The PDK used here is ASAP7 with modified .lib files: the timing, capacitance and power values were changed, while the .lef, .gds and wire RC files are unchanged. All results below are for the modified .lib, and differ from what the original PDK gives.

$ cat src/rtl/alu_writeback.sv
// Writeback stage behind the 16-bit ALU: queues completed ops in a small FIFO and retires
// one per cycle into the register-file write port, the status register and a retire counter.
module alu_writeback #(
    parameter int DATA_W = 16,
    parameter int FLAG_W = 5,
    parameter int REG_AW = 3,
    parameter int DEPTH  = 2
) (
    input  logic              clk,
    input  logic              rst_n,
    input  logic              in_valid,
    output logic              in_ready,
    input  logic [5:0]        in_opcode,
    input  logic [DATA_W-1:0] in_result,
    input  logic [FLAG_W-1:0] in_flags,
    input  logic [REG_AW-1:0] in_dest,
    input  logic              wb_stall,
    output logic              rf_we,
    output logic [REG_AW-1:0] rf_waddr,
    output logic [DATA_W-1:0] rf_wdata,
    output logic [FLAG_W-1:0] status_flags,
    output logic              fwd_valid,
    output logic [REG_AW-1:0] fwd_addr,
    output logic [DATA_W-1:0] fwd_data,
    output logic [15:0]       retire_cnt
);

    localparam int PTR_W = (DEPTH > 1) ? $clog2(DEPTH) : 1;
    localparam int CNT_W = PTR_W + 1;
    localparam logic [CNT_W-1:0] FULL_CNT = CNT_W'(DEPTH);

    localparam logic [2:0] CLS_RR  = 3'b001;
    localparam logic [2:0] CLS_IMM = 3'b010;
    localparam logic [2:0] CLS_UN  = 3'b011;
    localparam logic [2:0] OP_CMP  = 3'b110;

    logic [5:0]        r_op  [DEPTH];
    logic [DATA_W-1:0] r_res [DEPTH];
    logic [FLAG_W-1:0] r_flg [DEPTH];
    logic [REG_AW-1:0] r_dst [DEPTH];

    logic [PTR_W-1:0]  r_wr_ptr;
    logic [PTR_W-1:0]  r_rd_ptr;
    logic [CNT_W-1:0]  r_count;

    logic              r_rf_we;
    logic [REG_AW-1:0] r_rf_waddr;
    logic [DATA_W-1:0] r_rf_wdata;
    logic [FLAG_W-1:0] r_status;
    logic [15:0]       r_retire_cnt;

    logic              w_full;
    logic              w_empty;
    logic              w_push;
    logic              w_pop;
    logic [5:0]        w_head_op;
    logic [DATA_W-1:0] w_head_res;
    logic [FLAG_W-1:0] w_head_flg;
    logic [REG_AW-1:0] w_head_dst;
    logic              w_head_alu;
    logic              w_head_cmp;
    logic              w_head_wr;

    // Ready comes only from the registered count, so wb_stall never reaches in_ready.
    assign w_full   = (r_count == FULL_CNT);
    assign w_empty  = (r_count == '0);
    assign w_push   = in_valid & ~w_full;
    assign w_pop    = ~w_empty & ~wb_stall;
    assign in_ready = ~w_full;

    assign w_head_op  = r_op[r_rd_ptr];
    assign w_head_res = r_res[r_rd_ptr];
    assign w_head_flg = r_flg[r_rd_ptr];
    assign w_head_dst = r_dst[r_rd_ptr];

    always_comb begin
        w_head_alu = 1'b0;
        w_head_cmp = 1'b0;
        case (w_head_op[5:3])
            CLS_RR, CLS_IMM: begin
                w_head_alu = 1'b1;
                w_head_cmp = (w_head_op[2:0] == OP_CMP);
            end
            CLS_UN:  w_head_alu = 1'b1;
            default: w_head_alu = 1'b0;
        endcase
        w_head_wr = w_head_alu & ~w_head_cmp;
    end

    // Payload storage needs no reset: an entry is only read once the count covers it.
    always_ff @(posedge clk) begin
        if (w_push) begin
            r_op[r_wr_ptr]  <= in_opcode;
            r_res[r_wr_ptr] <= in_result;
            r_flg[r_wr_ptr] <= in_flags;
            r_dst[r_wr_ptr] <= in_dest;
        end
    end

    always_ff @(posedge clk) begin
        if (!rst_n) begin
            r_wr_ptr <= '0;
            r_rd_ptr <= '0;
            r_count  <= '0;
        end else begin
            if (w_push) begin
                r_wr_ptr <= r_wr_ptr + PTR_W'(1);
            end
            if (w_pop) begin
                r_rd_ptr <= r_rd_ptr + PTR_W'(1);
            end
            case ({w_push, w_pop})
                2'b10:   r_count <= r_count + CNT_W'(1);
                2'b01:   r_count <= r_count - CNT_W'(1);
                default: r_count <= r_count;
            endcase
        end
    end

    always_ff @(posedge clk) begin
        if (!rst_n) begin
            r_rf_we      <= 1'b0;
            r_rf_waddr   <= '0;
            r_rf_wdata   <= '0;
            r_status     <= '0;
            r_retire_cnt <= '0;
        end else begin
            r_rf_we <= w_pop & w_head_wr;
            if (w_pop) begin
                r_rf_waddr <= w_head_dst;
                r_rf_wdata <= w_head_res;
                if (w_head_alu) begin
                    r_status     <= w_head_flg;
                    r_retire_cnt <= r_retire_cnt + 16'd1;
                end
            end
        end
    end

    assign rf_we        = r_rf_we;
    assign rf_waddr     = r_rf_waddr;
    assign rf_wdata     = r_rf_wdata;
    assign status_flags = r_status;
    assign retire_cnt   = r_retire_cnt;

    assign fwd_valid = ~w_empty & w_head_wr;
    assign fwd_addr  = w_head_dst;
    assign fwd_data  = w_head_res;

endmodule
$ cat config.mk
export PLATFORM = asap7
export DESIGN_NAME = alu_writeback
export DESIGN_NICKNAME = d
export VERILOG_FILES = /design/src/rtl/alu_writeback.sv
export SDC_FILE = /design/constraint.sdc
export NUM_CORES = 1
export LEC_CHECK = 0
export ABC_CLOCK_PERIOD_IN_PS = 270
export BC_NLDM_LIB_FILES = /design/modified/asap7sc7p5t_AO_RVT_FF_nldm_211120.lib /design/modified/asap7sc7p5t_INVBUF_RVT_FF_nldm_220122.lib /design/modified/asap7sc7p5t_OA_RVT_FF_nldm_211120.lib /design/modified/asap7sc7p5t_SIMPLE_RVT_FF_nldm_211120.lib /design/modified/asap7sc7p5t_SEQ_RVT_FF_nldm_220123.lib
export BUFFER_PORTS_ARGS = -buffer_cell BUFx2_ASAP7_75t_R
export CORE_UTILIZATION = 39
export CORNER = BC
export CTS_CLUSTER_SIZE = 30
export DETAILED_ROUTE_END_ITERATION = 10
export PLACE_DENSITY_LB_ADDON = 0.3
export REMOVE_ABC_BUFFERS = 1
export SLEW_MARGIN = 0
export SYNTH_ARGS = -nofsm -noshare
export SYNTH_HDL_FRONTEND = slang
export SYNTH_SLANG_ARGS = --single-unit
$ cat constraint.sdc
# times in ps, capacitances in fF
create_clock -name clk -period 270 [get_ports clk]
set_clock_uncertainty 20 [all_clocks]
set_input_delay 0 -clock clk [delete_from_list [all_inputs] [get_ports clk]]
set_output_delay 0 -clock clk [all_outputs]
set_load 2 [all_outputs]
$ cat asap7_excerpts/config.mk
# Some lines of asap7/config.mk
# A value set with ?= is a default, which the design's own settings replace.
export DONT_USE_CELLS          = *x1p*_ASAP7* *xp*_ASAP7*
export DONT_USE_CELLS          += SDF* ICG*
export MIN_ROUTING_LAYER       ?= M2
export MIN_CLK_ROUTING_LAYER   ?= M4
export MAX_ROUTING_LAYER       ?= M7
$ cat asap7_excerpts/tech.lef
# Some lines of asap7/lef/asap7_tech_1x_201209.lef
LAYER M1
  TYPE ROUTING ;
  DIRECTION VERTICAL ;
  PITCH 0.036 ;
  WIDTH 0.018 ;
END M1
LAYER M2
  TYPE ROUTING ;
  DIRECTION HORIZONTAL ;
  WIDTH 0.018 ;
  PITCH 0.045 0.036 ;
END M2
LAYER M3
  TYPE ROUTING ;
  DIRECTION VERTICAL ;
  PITCH 0.036 ;
  WIDTH 0.018 ;
END M3
LAYER M4
  TYPE ROUTING ;
  DIRECTION HORIZONTAL ;
  PITCH 0.048 ;
  WIDTH 0.024 ;
END M4
LAYER M5
  TYPE ROUTING ;
  DIRECTION VERTICAL ;
  PITCH 0.048 ;
  WIDTH 0.024 ;
END M5
LAYER M6
  TYPE ROUTING ;
  DIRECTION HORIZONTAL ;
  PITCH 0.064 ;
  WIDTH 0.032 ;
END M6
LAYER M7
  TYPE ROUTING ;
  DIRECTION VERTICAL ;
  PITCH 0.064 ;
  WIDTH 0.032 ;
  TYPE ROUTING ;
  DIRECTION VERTICAL ;
END M7
# Some lines of asap7/lef/asap7sc7p5t_28_R_1x_220121a.lef
SITE asap7sc7p5t
  CLASS CORE ;
  SIZE 0.054 BY 0.270 ;
END asap7sc7p5t
$ cat asap7_excerpts/setRC.tcl
# Some lines of asap7/setRC.tcl
# kohm/um and fF/um, for estimates until the routed wires are extracted.
set_layer_rc -layer M2 -resistance 4.62311E-02 -capacitance 1.84542E-01
set_layer_rc -layer M3 -resistance 3.63251E-02 -capacitance 1.53955E-01
set_layer_rc -layer M4 -resistance 2.03083E-02 -capacitance 1.89434E-01
set_layer_rc -layer M5 -resistance 1.93005E-02 -capacitance 1.71593E-01
set_layer_rc -layer M6 -resistance 1.18619E-02 -capacitance 1.76146E-01
set_layer_rc -layer M7 -resistance 1.25311E-02 -capacitance 1.47030E-01
set_wire_rc -signal -resistance 3.23151E-02 -capacitance 1.73323E-01
set_wire_rc -clock -resistance 5.13971E-02 -capacitance 1.44549E-01
$ cat asap7_excerpts/modified/cells.lib
/* modified .lib: these are not the original PDK's values */
/* Excerpt of the modified library that the flow read. Cells: for some kinds of gate, the type with
   the most total area after synthesis (run 1). Some cells of the worst setup path after layout (run
   1) are included. Delay tables are given for some arcs of that path, cut to the rows and columns
   near its slews and loads. Where several tables fit an arc's edges, the slowest sets its delay;
   tables that set no delay on this path are left out. The other tables are samples, cut to their
   first index points. Units and nominal conditions, the same in each file, are given once. Other
   cells, attributes and tables are omitted. */
/* /design/modified/asap7sc7p5t_AO_RVT_FF_nldm_211120.lib (modified) */
library (asap7sc7p5t_AO_RVT_FF_nldm_211120) {
  delay_model : table_lookup;
  capacitive_load_unit (1,ff);
  leakage_power_unit : "1pW";
  time_unit : "1ps";
  voltage_unit : "1V";
  nom_voltage : 0.77;
  lu_table_template (delay_template_7x7_x1) {
    variable_1 : input_net_transition;
    variable_2 : total_output_net_capacitance;
  }
  power_lut_template (power_template_7x7_x1) {
    variable_1 : input_transition_time;
    variable_2 : total_output_net_capacitance;
  }
  cell (AO21x1_ASAP7_75t_R) {
    area : 0.08748;
    leakage_power () {
      value : 81.1949;
    }
    pin (Y) {
      direction : output;
      function : "(A1 * A2) + (B)";
      internal_power () {
        related_pin : "B";
        when : "(!A1 * !A2)";
        rise_power (power_template_7x7_x1) {
          index_1 ("5, 10, 20");
          index_2 ("0.72, 1.44");
          values ( \
            "0.140756, 0.147378", \
            "0.133998, 0.139447", \
            "0.13004, 0.13498" \
          );
        }
      }
    }
    pin (A1) {
      direction : input;
      capacitance : 0.483606;
    }
    pin (A2) {
      direction : input;
      capacitance : 0.494655;
    }
    pin (B) {
      direction : input;
      capacitance : 0.494881;
    }
  }
  cell (AO32x1_ASAP7_75t_R) {
    area : 0.11664;
    pin (Y) {
      direction : output;
      function : "(A1 * A2 * A3) + (B1 * B2)";
      timing () {
        related_pin : "B2";
        timing_sense : positive_unate;
        timing_type : combinational;
        when : "(A1 * A2 * !A3 * B1)";
        cell_rise (delay_template_7x7_x1) {
          index_1 ("5, 10, 20");
          index_2 ("5.76, 11.52, 23.04, 46.08");
          values ( \
            "20.9516, 30.9227, 50.5588, 89.7383", \
            "21.5524, 31.5271, 51.1631, 90.3435", \
            "22.7226, 32.7039, 52.3409, 91.5245" \
          );
        }
      }
    }
    pin (A1) {
      direction : input;
      capacitance : 0.433628;
    }
    pin (A2) {
      direction : input;
      capacitance : 0.366395;
    }
    pin (A3) {
      direction : input;
      capacitance : 0.403609;
    }
    pin (B1) {
      direction : input;
      capacitance : 0.379009;
    }
    pin (B2) {
      direction : input;
      capacitance : 0.345609;
    }
  }
}
/* /design/modified/asap7sc7p5t_INVBUF_RVT_FF_nldm_220122.lib (modified) */
library (asap7sc7p5t_INVBUF_RVT_FF_nldm_211120) {
  lu_table_template (delay_template_7x7_x1) {
    variable_1 : input_net_transition;
    variable_2 : total_output_net_capacitance;
  }
  cell (BUFx2_ASAP7_75t_R) {
    area : 0.0729;
    leakage_power () {
      value : 91.3275;
    }
    pin (Y) {
      direction : output;
      function : "A";
      timing () {
        related_pin : "A";
        timing_sense : positive_unate;
        timing_type : combinational;
        cell_rise (delay_template_7x7_x1) {
          index_1 ("5, 10");
          index_2 ("1.44, 2.88");
          values ( \
            "9.88141, 11.6623", \
            "11.0687, 12.8451" \
          );
        }
      }
    }
    pin (A) {
      direction : input;
      capacitance : 0.519338;
    }
  }
  cell (INVx1_ASAP7_75t_R) {
    area : 0.04374;
    leakage_power () {
      value : 46.6412;
    }
    pin (Y) {
      direction : output;
      function : "!A";
      timing () {
        related_pin : "A";
        timing_sense : negative_unate;
        timing_type : combinational;
        cell_rise (delay_template_7x7_x1) {
          index_1 ("5, 10");
          index_2 ("0.72, 1.44");
          values ( \
            "3.14032, 4.33438", \
            "4.03397, 5.35117" \
          );
        }
      }
    }
    pin (A) {
      direction : input;
      capacitance : 0.724739;
    }
  }
}
/* /design/modified/asap7sc7p5t_OA_RVT_FF_nldm_211120.lib (modified) */
library (asap7sc7p5t_OA_RVT_FF_nldm_211120) {
  lu_table_template (delay_template_7x7_x1) {
    variable_1 : input_net_transition;
    variable_2 : total_output_net_capacitance;
  }
  cell (OA211x2_ASAP7_75t_R) {
    area : 0.11664;
    leakage_power () {
      value : 110.969;
    }
    pin (Y) {
      direction : output;
      function : "(A1 * B * C) + (A2 * B * C)";
      timing () {
        related_pin : "A1";
        timing_sense : positive_unate;
        timing_type : combinational;
        cell_rise (delay_template_7x7_x1) {
          index_1 ("5, 10, 20");
          index_2 ("1.44, 2.88");
          values ( \
            "13.1641, 15.1256", \
            "14.1295, 16.0259", \
            "15.9882, 17.9306" \
          );
        }
      }
    }
    pin (A1) {
      direction : input;
      capacitance : 0.497873;
    }
    pin (A2) {
      direction : input;
      capacitance : 0.524785;
    }
    pin (B) {
      direction : input;
      capacitance : 0.402056;
    }
    pin (C) {
      direction : input;
      capacitance : 0.41148;
    }
  }
}
/* /design/modified/asap7sc7p5t_SIMPLE_RVT_FF_nldm_211120.lib (modified) */
library (asap7sc7p5t_SIMPLE_RVT_FF_nldm_250407) {
  lu_table_template (delay_template_7x7) {
    variable_1 : input_net_transition;
    variable_2 : total_output_net_capacitance;
  }
  power_lut_template (power_template_7x7) {
    variable_1 : input_transition_time;
    variable_2 : total_output_net_capacitance;
  }
  cell (AND2x2_ASAP7_75t_R) {
    area : 0.08748;
    cell_leakage_power : 104.184;
    leakage_power () {
      value : 104.184;
    }
    pin (Y) {
      direction : output;
      function : "(A * B)";
    }
    pin (A) {
      direction : input;
      capacitance : 0.588148;
    }
    pin (B) {
      direction : input;
      capacitance : 0.600091;
    }
  }
  cell (AND3x1_ASAP7_75t_R) {
    area : 0.08748;
    pin (Y) {
      direction : output;
      function : "(A * B * C)";
      timing () {
        related_pin : "B";
        timing_sense : positive_unate;
        timing_type : combinational;
        cell_rise (delay_template_7x7) {
          index_1 ("40, 80, 160");
          index_2 ("0.72, 1.44, 2.88");
          values ( \
            "14.2589, 15.9753, 18.8964", \
            "16.7888, 18.5393, 21.4867", \
            "20.3344, 22.1987, 25.2659" \
          );
        }
      }
    }
    pin (A) {
      direction : input;
      capacitance : 0.679455;
    }
    pin (B) {
      direction : input;
      capacitance : 0.636945;
    }
    pin (C) {
      direction : input;
      capacitance : 0.671234;
    }
  }
  cell (NAND2x1_ASAP7_75t_R) {
    area : 0.08748;
    cell_leakage_power : 64.2601;
    leakage_power () {
      value : 64.2601;
    }
    pin (Y) {
      direction : output;
      function : "(!A) + (!B)";
      timing () {
        related_pin : "A";
        timing_sense : negative_unate;
        timing_type : combinational;
        cell_rise (delay_template_7x7) {
          index_1 ("10, 20, 40");
          index_2 ("0.72, 1.44");
          values ( \
            "7.51518, 9.12656", \
            "9.83544, 11.7527", \
            "13.194, 15.6581" \
          );
        }
      }
    }
    pin (A) {
      direction : input;
      capacitance : 1.07898;
    }
    pin (B) {
      direction : input;
      capacitance : 1.08055;
    }
  }
  cell (NOR2x1_ASAP7_75t_R) {
    area : 0.08748;
    cell_leakage_power : 44.4967;
    leakage_power () {
      value : 44.4967;
    }
    pin (Y) {
      direction : output;
      function : "(!A * !B)";
      timing () {
        related_pin : "A";
        timing_sense : negative_unate;
        timing_type : combinational;
        cell_rise (delay_template_7x7) {
          index_1 ("5, 10, 20");
          index_2 ("0.72, 1.44, 2.88");
          values ( \
            "4.32459, 5.52863, 7.88357", \
            "5.10138, 6.34385, 8.71057", \
            "6.10214, 7.5835, 10.2133" \
          );
        }
      }
      internal_power () {
        related_pin : "B";
        rise_power (power_template_7x7) {
          index_1 ("5, 10, 20");
          index_2 ("0.72, 1.44");
          values ( \
            "0.571121, 0.58432", \
            "0.556447, 0.567393", \
            "0.553854, 0.559408" \
          );
        }
      }
    }
    pin (A) {
      direction : input;
      capacitance : 1.14391;
    }
    pin (B) {
      direction : input;
      capacitance : 1.1594;
    }
  }
  cell (OR5x1_ASAP7_75t_R) {
    area : 0.11664;
    cell_leakage_power : 53.8466;
    leakage_power () {
      value : 53.8466;
    }
    pin (Y) {
      direction : output;
      function : "(A) + (B) + (C) + (D) + (E)";
      timing () {
        related_pin : "A";
        timing_sense : positive_unate;
        timing_type : combinational;
        cell_rise (delay_template_7x7) {
          index_1 ("5, 10, 20");
          index_2 ("0.72, 1.44");
          values ( \
            "8.74138, 10.3032", \
            "9.84905, 11.4106", \
            "11.6813, 13.2597" \
          );
        }
      }
    }
    pin (A) {
      direction : input;
      capacitance : 0.555993;
    }
    pin (B) {
      direction : input;
      capacitance : 0.512028;
    }
    pin (C) {
      direction : input;
      capacitance : 0.510065;
    }
    pin (D) {
      direction : input;
      capacitance : 0.510462;
    }
    pin (E) {
      direction : input;
      capacitance : 0.550416;
    }
  }
  cell (XNOR2x2_ASAP7_75t_R) {
    area : 0.16038;
    cell_leakage_power : 205.305;
    leakage_power () {
      value : 205.305;
    }
    pin (Y) {
      direction : output;
      function : "(A * B) + (!A * !B)";
      timing () {
        related_pin : "A";
        timing_sense : non_unate;
        timing_type : combinational;
        cell_rise (delay_template_7x7) {
          index_1 ("5, 10");
          index_2 ("1.44, 2.88");
          values ( \
            "14.1, 15.6418", \
            "14.8857, 16.4312" \
          );
        }
      }
    }
    pin (A) {
      direction : input;
      capacitance : 0.995661;
    }
    pin (B) {
      direction : input;
      capacitance : 0.933193;
    }
  }
}
/* /design/modified/asap7sc7p5t_SEQ_RVT_FF_nldm_220123.lib (modified) */
library (asap7sc7p5t_SEQ_RVT_FF_nldm_220123) {
  lu_table_template (delay_template_7x7) {
    variable_1 : input_net_transition;
    variable_2 : total_output_net_capacitance;
  }
  power_lut_template (passive_power_template_7x1) {
    variable_1 : input_transition_time;
  }
  cell (DFFHQNx1_ASAP7_75t_R) {
    area : 0.2916;
    leakage_power () {
      value : 129.6;
    }
    pin (QN) {
      direction : output;
      function : "IQN";
      timing () {
        related_pin : "CLK";
        timing_sense : non_unate;
        timing_type : rising_edge;
        cell_fall (delay_template_7x7) {
          index_1 ("10, 20, 40");
          index_2 ("2.88, 5.76");
          values ( \
            "27.1499, 32.731", \
            "28.8571, 34.4401", \
            "31.3266, 36.9095" \
          );
        }
      }
    }
    pin (CLK) {
      direction : input;
      capacitance : 0.480249;
      internal_power () {
        when : "(!D * !QN)";
        fall_power (passive_power_template_7x1) {
          index_1 ("5, 10");
          values ( \
            "1.01461, 1.00642" \
          );
        }
      }
    }
    pin (D) {
      direction : input;
      capacitance : 0.571642;
    }
    ff (IQN,IQNN) {
      clocked_on : "CLK";
      next_state : "!D";
    }
  }
}
(results with the modified .lib)
* The excerpt's cells in the synthesized netlist (run 1) *
instances and area
  cell                           number  total area (um^2)
  DFFHQNx1                       106     30.910
  AO21x1                         75      6.561
  NOR2x1                         72      6.299
  OA211x2                        25      2.916
  AND2x2                         32      2.799
  INVx1                          54      2.362
  NAND2x1                        22      1.925
  BUFx2                          23      1.677
  XNOR2x2                        9       1.443
  AND3x1                         6       0.525
  OR5x1                          2       0.233
  AO32x1                         1       0.117
  types not in the excerpt (19)  65      8.573
  all cells                      492     66.339

* Cell delays on the worst setup path of the routed design (run 1) *
Loads are pin plus wire capacitance. Wire resistance can move a delay away from a plain table lookup.

launch
  path type = register -> output
  launch clock arrival = 36.8 ps

arcs
  cell      timing arc  edge in and out  input wire delay (ps)  input slew (ps)  fanout  output load (fF)  cell delay (ps)  output arrival (ps)
  DFFHQNx1  CLK to QN   rise to fall     0.0                    16.9             3       3.58              29.6             66.4
  NAND2x1   A to Y      fall to rise     0.2                    18.2             1       0.70              9.3              76.0
  AO32x1    B2 to Y     rise to rise     0.1                    9.6              20      17.19             38.1             114.1
  AND3x1    B to Y      rise to rise     3.3                    74.8             1       1.02              17.1             134.5
  BUFx2     A to Y      rise to rise     0.2                    7.7              1       2.25              11.4             146.1

at the end point
  arrival = 146.3 ps
  required time = 250.0 ps
  path slack = 103.7 ps

(results with the modified .lib)
==> summary.txt, run 1 <==
Yosys
  • Synth cell types: 31
  • Synthesized-area fraction occupied by and/or/nand/nor cells: 22.48%
  • Fraction of synthesis flops using an asynchronous set or reset pin: 0%
  • Total number of yosys warnings: 1
  • Syn Std Cell Area: 66.34 um2
  • Most area-hungry cell type in the Yosys netlist: DFFHQNx1
  • Xor/xnor share of the synthesized area: between 3 and 4%
  • Synth Area per Inst: between 0.1 and 0.15 um2
  • Post-synthesis adder-cell area fraction: 0%
  • Dominant combinational cell family by area after synthesis: simple AND/OR/NAND/NOR gates
  • Sequential fraction of the synthesis area: a little under half
  • Flops & latches, synth: approximately 110
  • Top-area cell type share of the netlist area: between 40 and 50%
  • Dominant cells by area after synthesis: DFFHQNx1 (47%), AO21x1 (9.9%), NOR2x1 (9.5%), OA211x2 (4.4%), AND2x2 (4.2%)
  • Most instantiated flip-flop cell in the synthesis netlist: DFFHQNx1
  • Share of the synthesized area in compound gates (AO/OA/AOI/OAI): 19.10%
  • Gate count after technology mapping: about 500

Clock network
  • Clock edge transition at the registers on the reported setup and hold paths: around 17 ps
  • Count of H-tree levels built during CTS: 3
  • TritonCTS sink count: approximately 110
  • Root Buffer: BUFx4
  • Post-cts hold buffer count: about 140
  • Number of buffers added by the clock tree synthesis step: 9
  • Skew-Pair Late Insertion Delay: ~37 ps
  • # resized after CTS: 0
  • Max Root-Sink Buffers: 2
  • Post-CTS Setup Bufs: 0
  • CTS tree: done

Placed design
  • Placed insts: about 660
  • Port-buffer cells: 95
  • Placed instance area: around 74 um2
  • Dpl ws: 117.4 ps
  • Placer congestion estimate: about 0.56
  • Sum of net half-perimeters after detailed placement: 828.4 um

Floorplanning
  • Horiz. Die Dim: 15.04 um
  • Number of placed I/O pins: 96
  • Die Y-Extent: between 15 and 20 um
  • Total die area: between 200 and 250 um2
  • Initial Util: between 30% and 40%
  • Floorplan Core Area: 168.7 um2
  • Cell row count: 48

Drt
  • M3 Routed Length: between 700 and 800 um
  • Detailed Routing Iterations Pass 1: 4
  • Iter 0 DRT Violations: 104
  • Routed Wire Length: approximately 1400 um
  • M4 routed wirelength: 123 um
  • Highest routed metal layer: M5
  • Average wire length per cell after detail routing: about 1.5 um
  • Total number of vias: roughly 5,300
  • Count of nets left with antenna violations after detail routing: 0
  • Average via count per standard cell: 5.759
  • # DRC: 0
  • Routed M2 length: 531 um

Worst setup path
  • Sort of element at the end of the critical path: output pin
  • Crit Path Category: flip-flop to output pin
  • Startpoint kind of the worst setup timing path: flip-flop
  • Crit-path max FO: 20
  • Data arrival at the endpoint of the critical path: ~150 ps
  • Required time of the critical path: ~250 ps

Finish
  • Non-filler instance count after layout: 923
  • Layout area overhead: 42.29%
  • Post-layout utilization of the core: ~56%
  • Final cell area excluding filler cells: approximately 94 um2
  • Most frequent standard cell in the layout excluding fill and tap cells: BUFx2
  • Layout cell share with drive strength beyond 1: around 54%
  • Commonest non-fill, non-tap cells in the layout: BUFx2 (345), DFFHQNx1 (106), AO21x1 (75)
  • Filler cell count in the final layout: between 800 and 900
  • Diode count: 0
  • Number of nets at the end of the flow: about 860

Power and ir drop
  • Leakage component of the power: between 50 and 60 nW
  • Worst voltage drop across the vdd grid: a little over 6000 uV
  • Power per cell area: 24,850 mW/mm2

Timing
  • Final critical path time including I/O delays and setup: around 170 ps
  • Unrepaired setup endpoints after global routing: no
  • Post-layout worst setup margin: between 100 and 150 ps
  • Final hold viol count: 0
  • Transition time of the tightest slew-check pin: around 120 ps
  • Period utilisation layout: just over 60%
  • Post-Route Setup TNS: 0 ps
  • Max-Slew Margin vs Limit: ~61%
  • Final setup violation count: 0
  • Max-slew violation count: 0
  • F_max: 6012 MHz

GRT
  • Global-route wire length before repair: between 2000 and 2500 um
  • GRT Resource Usage Total: under 10%
  • Vias in the first global route: slightly below 5,000
  • Grt ovf: 0
  • Maximum number of pins on one net before global-route repair: 62

Run status
  • Status: finished, final reports clean

Flow run
  • Max Cap Violations: 0

Hold path
  • Hold/Removal Path Class: input pin to flip-flop
[registers in the layout, indices dropped and copies added, names as in the netlist, named ones only]
name	flops
r_flg	10
r_op	12
r_count	2
rf_we	1
r_dst	6
r_res	32
rf_waddr	3
r_rd_ptr	1
rf_wdata	16
r_wr_ptr	1
status_flags	5
retire_cnt	16
[cell usage after synthesis, types with 5 or more instances]
master and instances:
AND4x1 5, XNOR2x2 9, AND2x2 32, DFFHQNx1 106
AND3x1 6, XNOR2x1 6, NOR2x1 72, INVx1 54
OA21x2 5, OA211x2 25, AO21x1 75, NAND2x1 22
BUFx2 23, AOI21x1 22
[cells by family (layout without fill, tap and decap cells)]
kind of cell,after synthesis,count (layout)
xor gates and xnor gates,15,15
and+or+nand+nor,159,159
AOI/OAI and AO/OA,128,128
buffers and inverters,84,419
DFF,106,106
[power by group]
part / switching [mW] / leakage [nW] / internal [mW] / total, mW
registers: 0.0944 / 14.5 / 1.08 / 1.17
logic: 0.286 / 39.6 / 0.437 / 0.723
clock network: 0.196 / 2.46 / 0.253 / 0.449
total: 0.577 / 56.6 / 1.77 / 2.35
[cell type report]
type / count / area, um2 / share of cell area (%)
Clock inverter: 2 / 0.1895 / 0.2008
Multi-Input combinational cell: 302 / 30.08 / 31.87
Clock buffer: 13 / 2.347 / 2.487
Tap cell: 96 / 2.799 / 2.966
Timing Repair Buffer: 350 / 25.70 / 27.23
Inverter: 54 / 2.362 / 2.502
Sequential cell: 106 / 30.91 / 32.75
[worst max-delay path, cell delays in order (launching register included)]
cell,delay (ps)
DFFHQNx1,30
NAND2x1,9
AO32x1,38
AND3x1,17
BUFx2,11
[path summary, 6_finish.rpt]
path | from | endpoint | slack [ps] | cells past startpoint
setup / recovery | r_op[0][3]$_DFFE_PP_ | fwd_valid | 104 | 4
setup reg to reg | r_count[1]$_SDFFE_PN0P_ | r_op[1][4]$_DFFE_PP_ | 108 | 7
hold / removal | wb_stall | retire_cnt[3]$_SDFFE_PN0P_ | 2 | 8
hold reg to reg | retire_cnt[7]$_SDFFE_PN0P_ | retire_cnt[7]$_SDFFE_PN0P_ | 4 | 1
[through the flow]
stage	hold slack, ps	total power [mW]
2_1_floorplan	-20.44	1.651
3_3_place_gp	-8.473	1.781
3_5_place_dp	-8.288	1.787
4_1_cts	-48.30	2.292
5_1_grt	1.536	2.407
6_report	1.618	2.346
[metal layers]
metal / up-vias / GRT usage (%)
M2: 2799 / 14.62
M5: 0 / 2.120
M6: 0 / 0
M3: 225 / 15.21
M7: - / 0
M1: 2246 / -
M4: 46 / 3.080
No activity file was read; power rests on OpenSTA's default activity.
==> run 2, diff against run 1 <==
--- a/config.mk
+++ b/config.mk
@@ -5,7 +5,7 @@
 export SDC_FILE = /design/constraint.sdc
 export NUM_CORES = 1
 export LEC_CHECK = 0
-export ABC_CLOCK_PERIOD_IN_PS = 270
+export ABC_CLOCK_PERIOD_IN_PS = 140
 export BC_NLDM_LIB_FILES = /design/modified/asap7sc7p5t_AO_RVT_FF_nldm_211120.lib /design/modified/asap7sc7p5t_INVBUF_RVT_FF_nldm_220122.lib /design/modified/asap7sc7p5t_OA_RVT_FF_nldm_211120.lib /design/modified/asap7sc7p5t_SIMPLE_RVT_FF_nldm_211120.lib /design/modified/asap7sc7p5t_SEQ_RVT_FF_nldm_220123.lib
 export BUFFER_PORTS_ARGS = -buffer_cell BUFx2_ASAP7_75t_R
 export CORE_UTILIZATION = 39
==> constraint.sdc (replaced) <==
# times in ps, capacitances in fF
create_clock -name clk -period 140 [get_ports clk]
set_clock_uncertainty 20 [all_clocks]
set_input_delay 0 -clock clk [delete_from_list [all_inputs] [get_ports clk]]
set_output_delay 0 -clock clk [all_outputs]
set_load 2 [all_outputs]
(results with the modified .lib)
==> summary.txt, run 2 (same netlist as run 1, synthesis figures left out) <==
Power and ir drop
  • Power per cell area: 46,150 mW/mm2 (+86%)
  • Net switching power: 1.120 mW (+94%)
  • Leakage component of the power: 60.75 nW (+7.3%)
  • Share of total power in sequential cells: 51.6% (+1.6 points)
  • Power Total: 4.400 mW (+88%)
  • Internal power consumption: 3.279 mW (+85%)
  • Switching power share of the total: 25.47% (+0.88 points)
  • Clock network power share: 14.8% (-4.3 points)
  • Worst voltage drop across the vdd grid: 11,310 uV (+86%)
  • Logic pwr share: 33.7% (+2.9 points)

Finish
  • Register with the most flip-flops: r_res
  • Area taken by flip-flops and latches: 30.92 um2 (about the same)
  • Filler cell count in the final layout: 821 (-1.7%)
  • Layout cell share with drive strength beyond 1: 54.20% (-0.090 points)
  • Final cell area excluding filler cells: 95.34 um2 (+1.0%)
  • Number of flip-flops under the largest register name: 32 (unchanged)
  • Footprint of the multi-input gates: 30.66 um2 (+1.9%)
  • Diode count: 0 (unchanged)
  • Layout area overhead: 43.71%
  • Most frequent standard cell in the layout excluding fill and tap cells: BUFx2
  • Number of nets at the end of the flow: 852 (-0.58%)
  • Commonest non-fill, non-tap cells in the layout: BUFx2 (293), DFFHQNx1 (105), AO21x1 (75)

Worst setup path
  • Startpoint kind of the worst setup timing path: flip-flop
  • Sort of element at the end of the critical path: output pin
  • Register-to-register setup slack: 4 ps (-104 ps)
  • Crit Path Category: flip-flop to output pin
  • Data arrival at the endpoint of the critical path: 134 ps (-13 ps)
  • Required time of the critical path: 120 ps (-130 ps)
  • Crit-path max FO: 2 (-90%)
  • Longest individual stage delay on the worst path: 25 ps (-13 ps)
  • Cell Chain, Critical Path: BUFx3 -> XNOR2x2 -> OR5x1 -> OA21x2 -> AND3x1 -> BUFx3
  • CP max stage cell: DFFHQNx1
  • Most frequent cell on the critical path: BUFx3

Run status
  • Status: finished, violations left
  • Failing checks: negative setup slack

Drt
  • Total number of vias: 5,314 (-0.038%)
  • Iter 0 DRT Violations: 138 (+33%)
  • # DRC: 0 (unchanged)
  • M4 routed wirelength: 129 um (+4.9%)
  • Count of nets left with antenna violations after detail routing: 0 (unchanged)
  • M3 Routed Length: 720 um (+2.7%)
  • Average wire length per cell after detail routing: 1.568 um (+3.6%)
  • Routed M2 length: 554 um (+4.3%)
  • Detailed Routing Iterations Pass 1: 2 (-2)
  • Average via count per standard cell: 5.795 (+0.62%)
  • Routed Wire Length: 1438 um (+2.9%)

Timing
  • F_max: roughly 6500 MHz
  • Max-slew violation count: 0 (unchanged)
  • Final hold viol count: 0 (unchanged)
  • Final critical path time including I/O delays and setup: 153.6 ps
  • Final setup violation count: 3 (+3)
  • Unrepaired setup endpoints after global routing: yes
  • Period utilisation layout: 109.7%
  • Post-layout worst setup margin: -13.61 ps (-117.3 ps)
  • Transition time of the tightest slew-check pin: 59.68 ps (-64.09 ps)
  • Max-Slew Margin vs Limit: 81.35% (+20 points)

Floorplanning
  • Floorplan Core Area: 168.7 um2 (unchanged)
  • Initial Util: 39.33% (unchanged)
  • Total die area: 226.3 um2 (unchanged)
  • Number of placed I/O pins: 96 (unchanged)
  • Horiz. Die Dim: 15.04 um (unchanged)
  • Cell row count: 48 (unchanged)
  • Die Y-Extent: 15.04 um (unchanged)

Placed design
  • Port-buffer cells: 95 (unchanged)
  • Placed instance area: 75.96 um2 (+3.2%)
  • Placer congestion estimate: 0.5572 (-0.78%)
  • Sum of net half-perimeters after detailed placement: 914.3 um (+10%)

GRT
  • Global-route wire length before repair: 2228 um (+4.6%)
  • Vias in the first global route: 5,038 (+3.5%)
  • Maximum number of pins on one net before global-route repair: 28 (-55%)
  • GRT Resource Usage Total: 7.552% (+0.34 points)
  • Grt ovf: 0 (unchanged)

Clock network
  • Root Buffer: BUFx4
  • Number of buffers added by the clock tree synthesis step: 9 (unchanged)
  • Max Root-Sink Buffers: 2 (unchanged)
  • Count of H-tree levels built during CTS: 3 (unchanged)
  • Clock edge transition at the registers on the reported setup and hold paths: 17 ps (about the same)
  • Skew-Pair Late Insertion Delay: 37 ps (about the same)
  • CTS tree: done
  • TritonCTS sink count: 106 (unchanged)

Hold path
  • Hold/Removal Path Class: input pin to flip-flop

Flow run
  • Max Cap Violations: 0 (unchanged)
run 2: metrics by stage:
stage               instances  util [%]  TNS, ps  hold WS, ps  worst slack, ps
finish                    917     56.53   -14.60        2.602           -13.61
global route              917     56.53   -59.15        1.275           -20.51
CTS                       841     52.38   -15.65       -48.04           -15.65
detailed placement        682     45.04        0       -8.386            7.961
global placement          682     45.04        0       -8.429            8.322
floorplan                 462         -    -3912       -20.44           -54.95
run 2: layout make-up:
class                   instances  share of cell area, %
clock buffers                  10                  1.422
inverters                      54                  2.493
flip-flops and latches        106                  32.44
multi-input cells             302                  32.16
well taps                      96                  2.936
clock inverters                 4                 0.3059
repair buffers                345                  28.25
run 2: routing by layer:
| metal | up-vias | part of all wire, % | GRT usage (%) |
|---|---|---|---|
| M1 | 2235 | - | - |
| M2 | 2785 | 39 | 16.08 |
| M3 | 251 | 50 | 15.52 |
| M4 | 43 | 9.0 | 3.428 |
| M5 | 0 | 2.3 | 1.703 |
| M6 | 0 | 0 | 0 |
| M7 | - | 0 | 0 |
run 2: final timing paths:
path                               start  depth (start not counted)                          end
min reg2reg  retire_cnt[15]$_SDFFE_PN0P_                          2  retire_cnt[15]$_SDFFE_PN0P_
min                             in_valid                          8        r_wr_ptr$_SDFFE_PN0P_
max reg2reg                    flip-flop                          6   retire_cnt[5]$_SDFFE_PN0P_
max                 r_op[0][3]$_DFFE_PP_                          6                    fwd_valid
run 2: power groups by stage:
stage / logic [mW] / clock network, mW / registers (mW)
5_1_grt: 1.55 / 0.685 / 2.28
2_1_floorplan: 0.870 / 0 / 2.31
6_report: 1.48 / 0.649 / 2.27
3_3_place_gp: 1.18 / 0 / 2.31
4_1_cts: 1.33 / 0.651 / 2.26
3_5_place_dp: 1.19 / 0 / 2.32
run 2: critical path, delay by kind of cell (launching register included):
kind,cells,cell delay [ps]
AOI/OAI and AO/OA,1,9
DFF,1,25
xor gates and xnor gates,1,16
and+or+nand+nor,2,25
buffers and inverters,2,20
run 2: what timing repair did:
item	CTS	global route
hold buffers	141	72
resized for setup	5	36
setup buffers	3	3
gates cloned	1	2
endpoints found under the setup margin	8	21
endpoints found under the hold margin	106	95
pin swaps	1	1
==> run 3, diff against run 2 <==
--- a/config.mk
+++ b/config.mk
@@ -12,7 +12,7 @@
 export CORNER = BC
 export CTS_CLUSTER_SIZE = 30
 export DETAILED_ROUTE_END_ITERATION = 10
-export PLACE_DENSITY_LB_ADDON = 0.3
+export PLACE_DENSITY = 0.68
 export REMOVE_ABC_BUFFERS = 1
 export SLEW_MARGIN = 0
 export SYNTH_ARGS = -nofsm -noshare
(results with the modified .lib)
==> summary.txt, run 3 (same netlist as run 1, synthesis figures left out) <==
Floorplanning
  • Total die area: 226.3 um2 (unchanged)
  • Cell row count: 48 (unchanged)
  • Horiz. Die Dim: 15.04 um (unchanged)
  • Number of placed I/O pins: 96 (unchanged)
  • Floorplan Core Area: 168.7 um2 (unchanged)
  • Initial Util: 39.33% (unchanged)
  • Die Y-Extent: 15.04 um (unchanged)

Drt
  • M4 routed wirelength: 137 um (+6.2%)
  • Routed Wire Length: 1445 um (+0.49%)
  • Average via count per standard cell: 5.894 (+1.7%)
  • M3 Routed Length: 715 um (-0.69%)
  • Detailed Routing Iterations Pass 1: 4 (+2)
  • Average wire length per cell after detail routing: 1.598 um (+1.9%)
  • # DRC: 0 (unchanged)
  • Count of nets left with antenna violations after detail routing: 0 (unchanged)
  • Iter 0 DRT Violations: 159 (+15%)
  • Routed M2 length: 554 um (unchanged)
  • Total number of vias: 5,328 (+0.26%)

Power and ir drop
  • Worst voltage drop across the vdd grid: 12,870 uV (+14%)
  • Logic pwr share: 32.3% (-1.4 points)
  • Share of total power in sequential cells: 52.1% (+0.5 points)
  • Clock network power share: 15.5% (+0.7 points)
  • Internal power consumption: 3.225 mW (-1.7%)
  • Leakage component of the power: 57.57 nW (-5.2%)
  • Switching power share of the total: 25.60% (+0.13 points)
  • Power per cell area: 46,430 mW/mm2 (+0.61%)
  • Net switching power: 1.109 mW (-0.99%)

GRT
  • GRT Resource Usage Total: 7.892% (+0.34 points)
  • Global-route wire length before repair: 2317 um (+4.0%)
  • Vias in the first global route: 4,977 (-1.2%)
  • Maximum number of pins on one net before global-route repair: 28 (unchanged)
  • Grt ovf: 0 (unchanged)

Worst setup path
  • Cell Chain, Critical Path: BUFx3 -> XNOR2x2 -> OR5x1 -> OA21x2 -> AND3x1 -> BUFx3
  • Required time of the critical path: 120 ps (about the same)
  • Longest individual stage delay on the worst path: 25 ps (about the same)
  • Most frequent cell on the critical path: BUFx3
  • Crit-path max FO: 2 (unchanged)
  • Data arrival at the endpoint of the critical path: 134 ps (about the same)
  • Sort of element at the end of the critical path: output pin
  • CP max stage cell: DFFHQNx1
  • Crit Path Category: flip-flop to output pin
  • Startpoint kind of the worst setup timing path: flip-flop

Clock network
  • TritonCTS sink count: 106 (unchanged)
  • Max Root-Sink Buffers: 2 (unchanged)
  • Count of H-tree levels built during CTS: 3 (unchanged)
  • Number of buffers added by the clock tree synthesis step: 9 (unchanged)
  • Clock edge transition at the registers on the reported setup and hold paths: 18 ps (about the same)
  • Root Buffer: BUFx4
  • CTS tree: done
  • Skew-Pair Late Insertion Delay: 37 ps (about the same)

Timing
  • Final setup violation count: 1 (-2)
  • F_max: 6482 MHz (-0.42%)
  • Period utilisation layout: 110.2% (+0.47 points)
  • Post-layout worst setup margin: -14.26 ps (-0.6534 ps)
  • Final hold viol count: 0 (unchanged)
  • Max-Slew Margin vs Limit: 84.31% (+3.0 points)
  • Max-slew violation count: 0 (unchanged)
  • Unrepaired setup endpoints after global routing: yes
  • Final critical path time including I/O delays and setup: 154.3 ps (+0.6534 ps)
  • Transition time of the tightest slew-check pin: 50.21 ps (-9.469 ps)
  • Post-Route Setup TNS: -14.26 ps (+0.3371 ps)

Flow run
  • Max Cap Violations: 0 (unchanged)

Placed design
  • Port-buffer cells: 95 (unchanged)
  • Placed instance area: 75.58 um2 (-0.50%)
  • Dpl ws: 7.070 ps (-0.8914 ps)
  • Placed insts: 677 (-0.73%)
  • Placer congestion estimate: 0.5817 (+4.4%)
  • Sum of net half-perimeters after detailed placement: 938.6 um (+2.7%)

Hold path
  • Hold/Removal Path Class: input pin to flip-flop

Run status
  • Failing checks: negative setup slack
  • Status: finished, violations left

Finish
  • Most frequent standard cell in the layout excluding fill and tap cells: BUFx2
  • Non-filler instance count after layout: 904 (-1.4%)
  • Layout area overhead: 40.73%
  • Diode count: 0 (unchanged)
  • Number of nets at the end of the flow: 837 (-1.8%)
  • Number of flip-flops under the largest register name: 32 (unchanged)
  • Final cell area excluding filler cells: 93.36 um2 (-2.1%)
  • Commonest non-fill, non-tap cells in the layout: BUFx2 (287), DFFHQNx1 (106), AO21x1 (75)
  • Register with the most flip-flops: r_res
  • Post-layout utilization of the core: 55.35% (-1.2 points)
  • Layout cell share with drive strength beyond 1: 53.34% (-0.86 points)
-- run 3: routing by layer --
| layer | up-vias | share of wire (%) | track usage, % |
|---|---|---|---|
| M1 | 2207 | - | - |
| M2 | 2793 | 38 | 17.44 |
| M3 | 281 | 49 | 15.68 |
| M4 | 47 | 9.5 | 2.923 |
| M5 | 0 | 2.6 | 2.446 |
| M6 | 0 | 0 | 0 |
| M7 | - | 0 | 0 |
-- run 3: cell type report --
type | count | area, um2
Fill cell | 825 | 75.31
Sequential cell | 106 | 30.91
Multi-Input combinational cell | 302 | 30.08
Timing Repair Buffer | 330 | 25.37
Tap cell | 96 | 2.799
Inverter | 54 | 2.377
Clock buffer | 11 | 1.429
Clock inverter | 5 | 0.3937
-- run 3: worst max-delay path, delay by kind of cell, from the launching register on --
family          cells  cell delay (ps)
compound gates      1               10
buf+inv             2               20
simple gates        2               25
flops               1               25
xor+xnor            1               16
-- run 3: final timing paths --
| path | slack, ps | endpoint | startpoint | cells past startpoint |
|---|---|---|---|---|
| worst max-delay path | -14 | fwd_valid | r_op[0][3]$_DFFE_PP_ | 6 |
| worst max register to register | 5 | retire_cnt[0]$_SDFFE_PN0P_ | flip-flop | 6 |
| worst min-delay path | 2 | retire_cnt[6]$_SDFFE_PN0P_ | rst_n | 6 |
| worst min register to register | 9 | retire_cnt[14]$_SDFFE_PN0P_ | retire_cnt[14]$_SDFFE_PN0P_ | 2 |
-- run 3: timing repair --
| action | 4_1_cts | 5_1_grt |
|---|---|---|
| hold endpoints to repair | 106 | 98 |
| pin swaps | 1 | 9 |
| endpoints found under the setup margin | 1 | 20 |
| setup buffers | 3 | 2 |
| gates resized for setup | 4 | 18 |
| cloned | 1 | 0 |
| hold buffers | 140 | 66 |
-- run 3: stage by stage --
stage	total power [mW]	hold slack, ps
global route	4.456	2.627
CTS	4.256	-48.12
finish	4.334	2.208
detailed placement	3.497	-8.336
global placement	3.480	-8.458
floorplan	3.183	-20.44
-- run 3: power groups by stage --
stage | Sequential, mW | Clock (mW) | Combinational, mW
2_1_floorplan | 2.31 | 0 | 0.870
3_3_place_gp | 2.31 | 0 | 1.17
3_5_place_dp | 2.32 | 0 | 1.18
4_1_cts | 2.26 | 0.685 | 1.31
5_1_grt | 2.27 | 0.715 | 1.47
6_report | 2.26 | 0.673 | 1.40
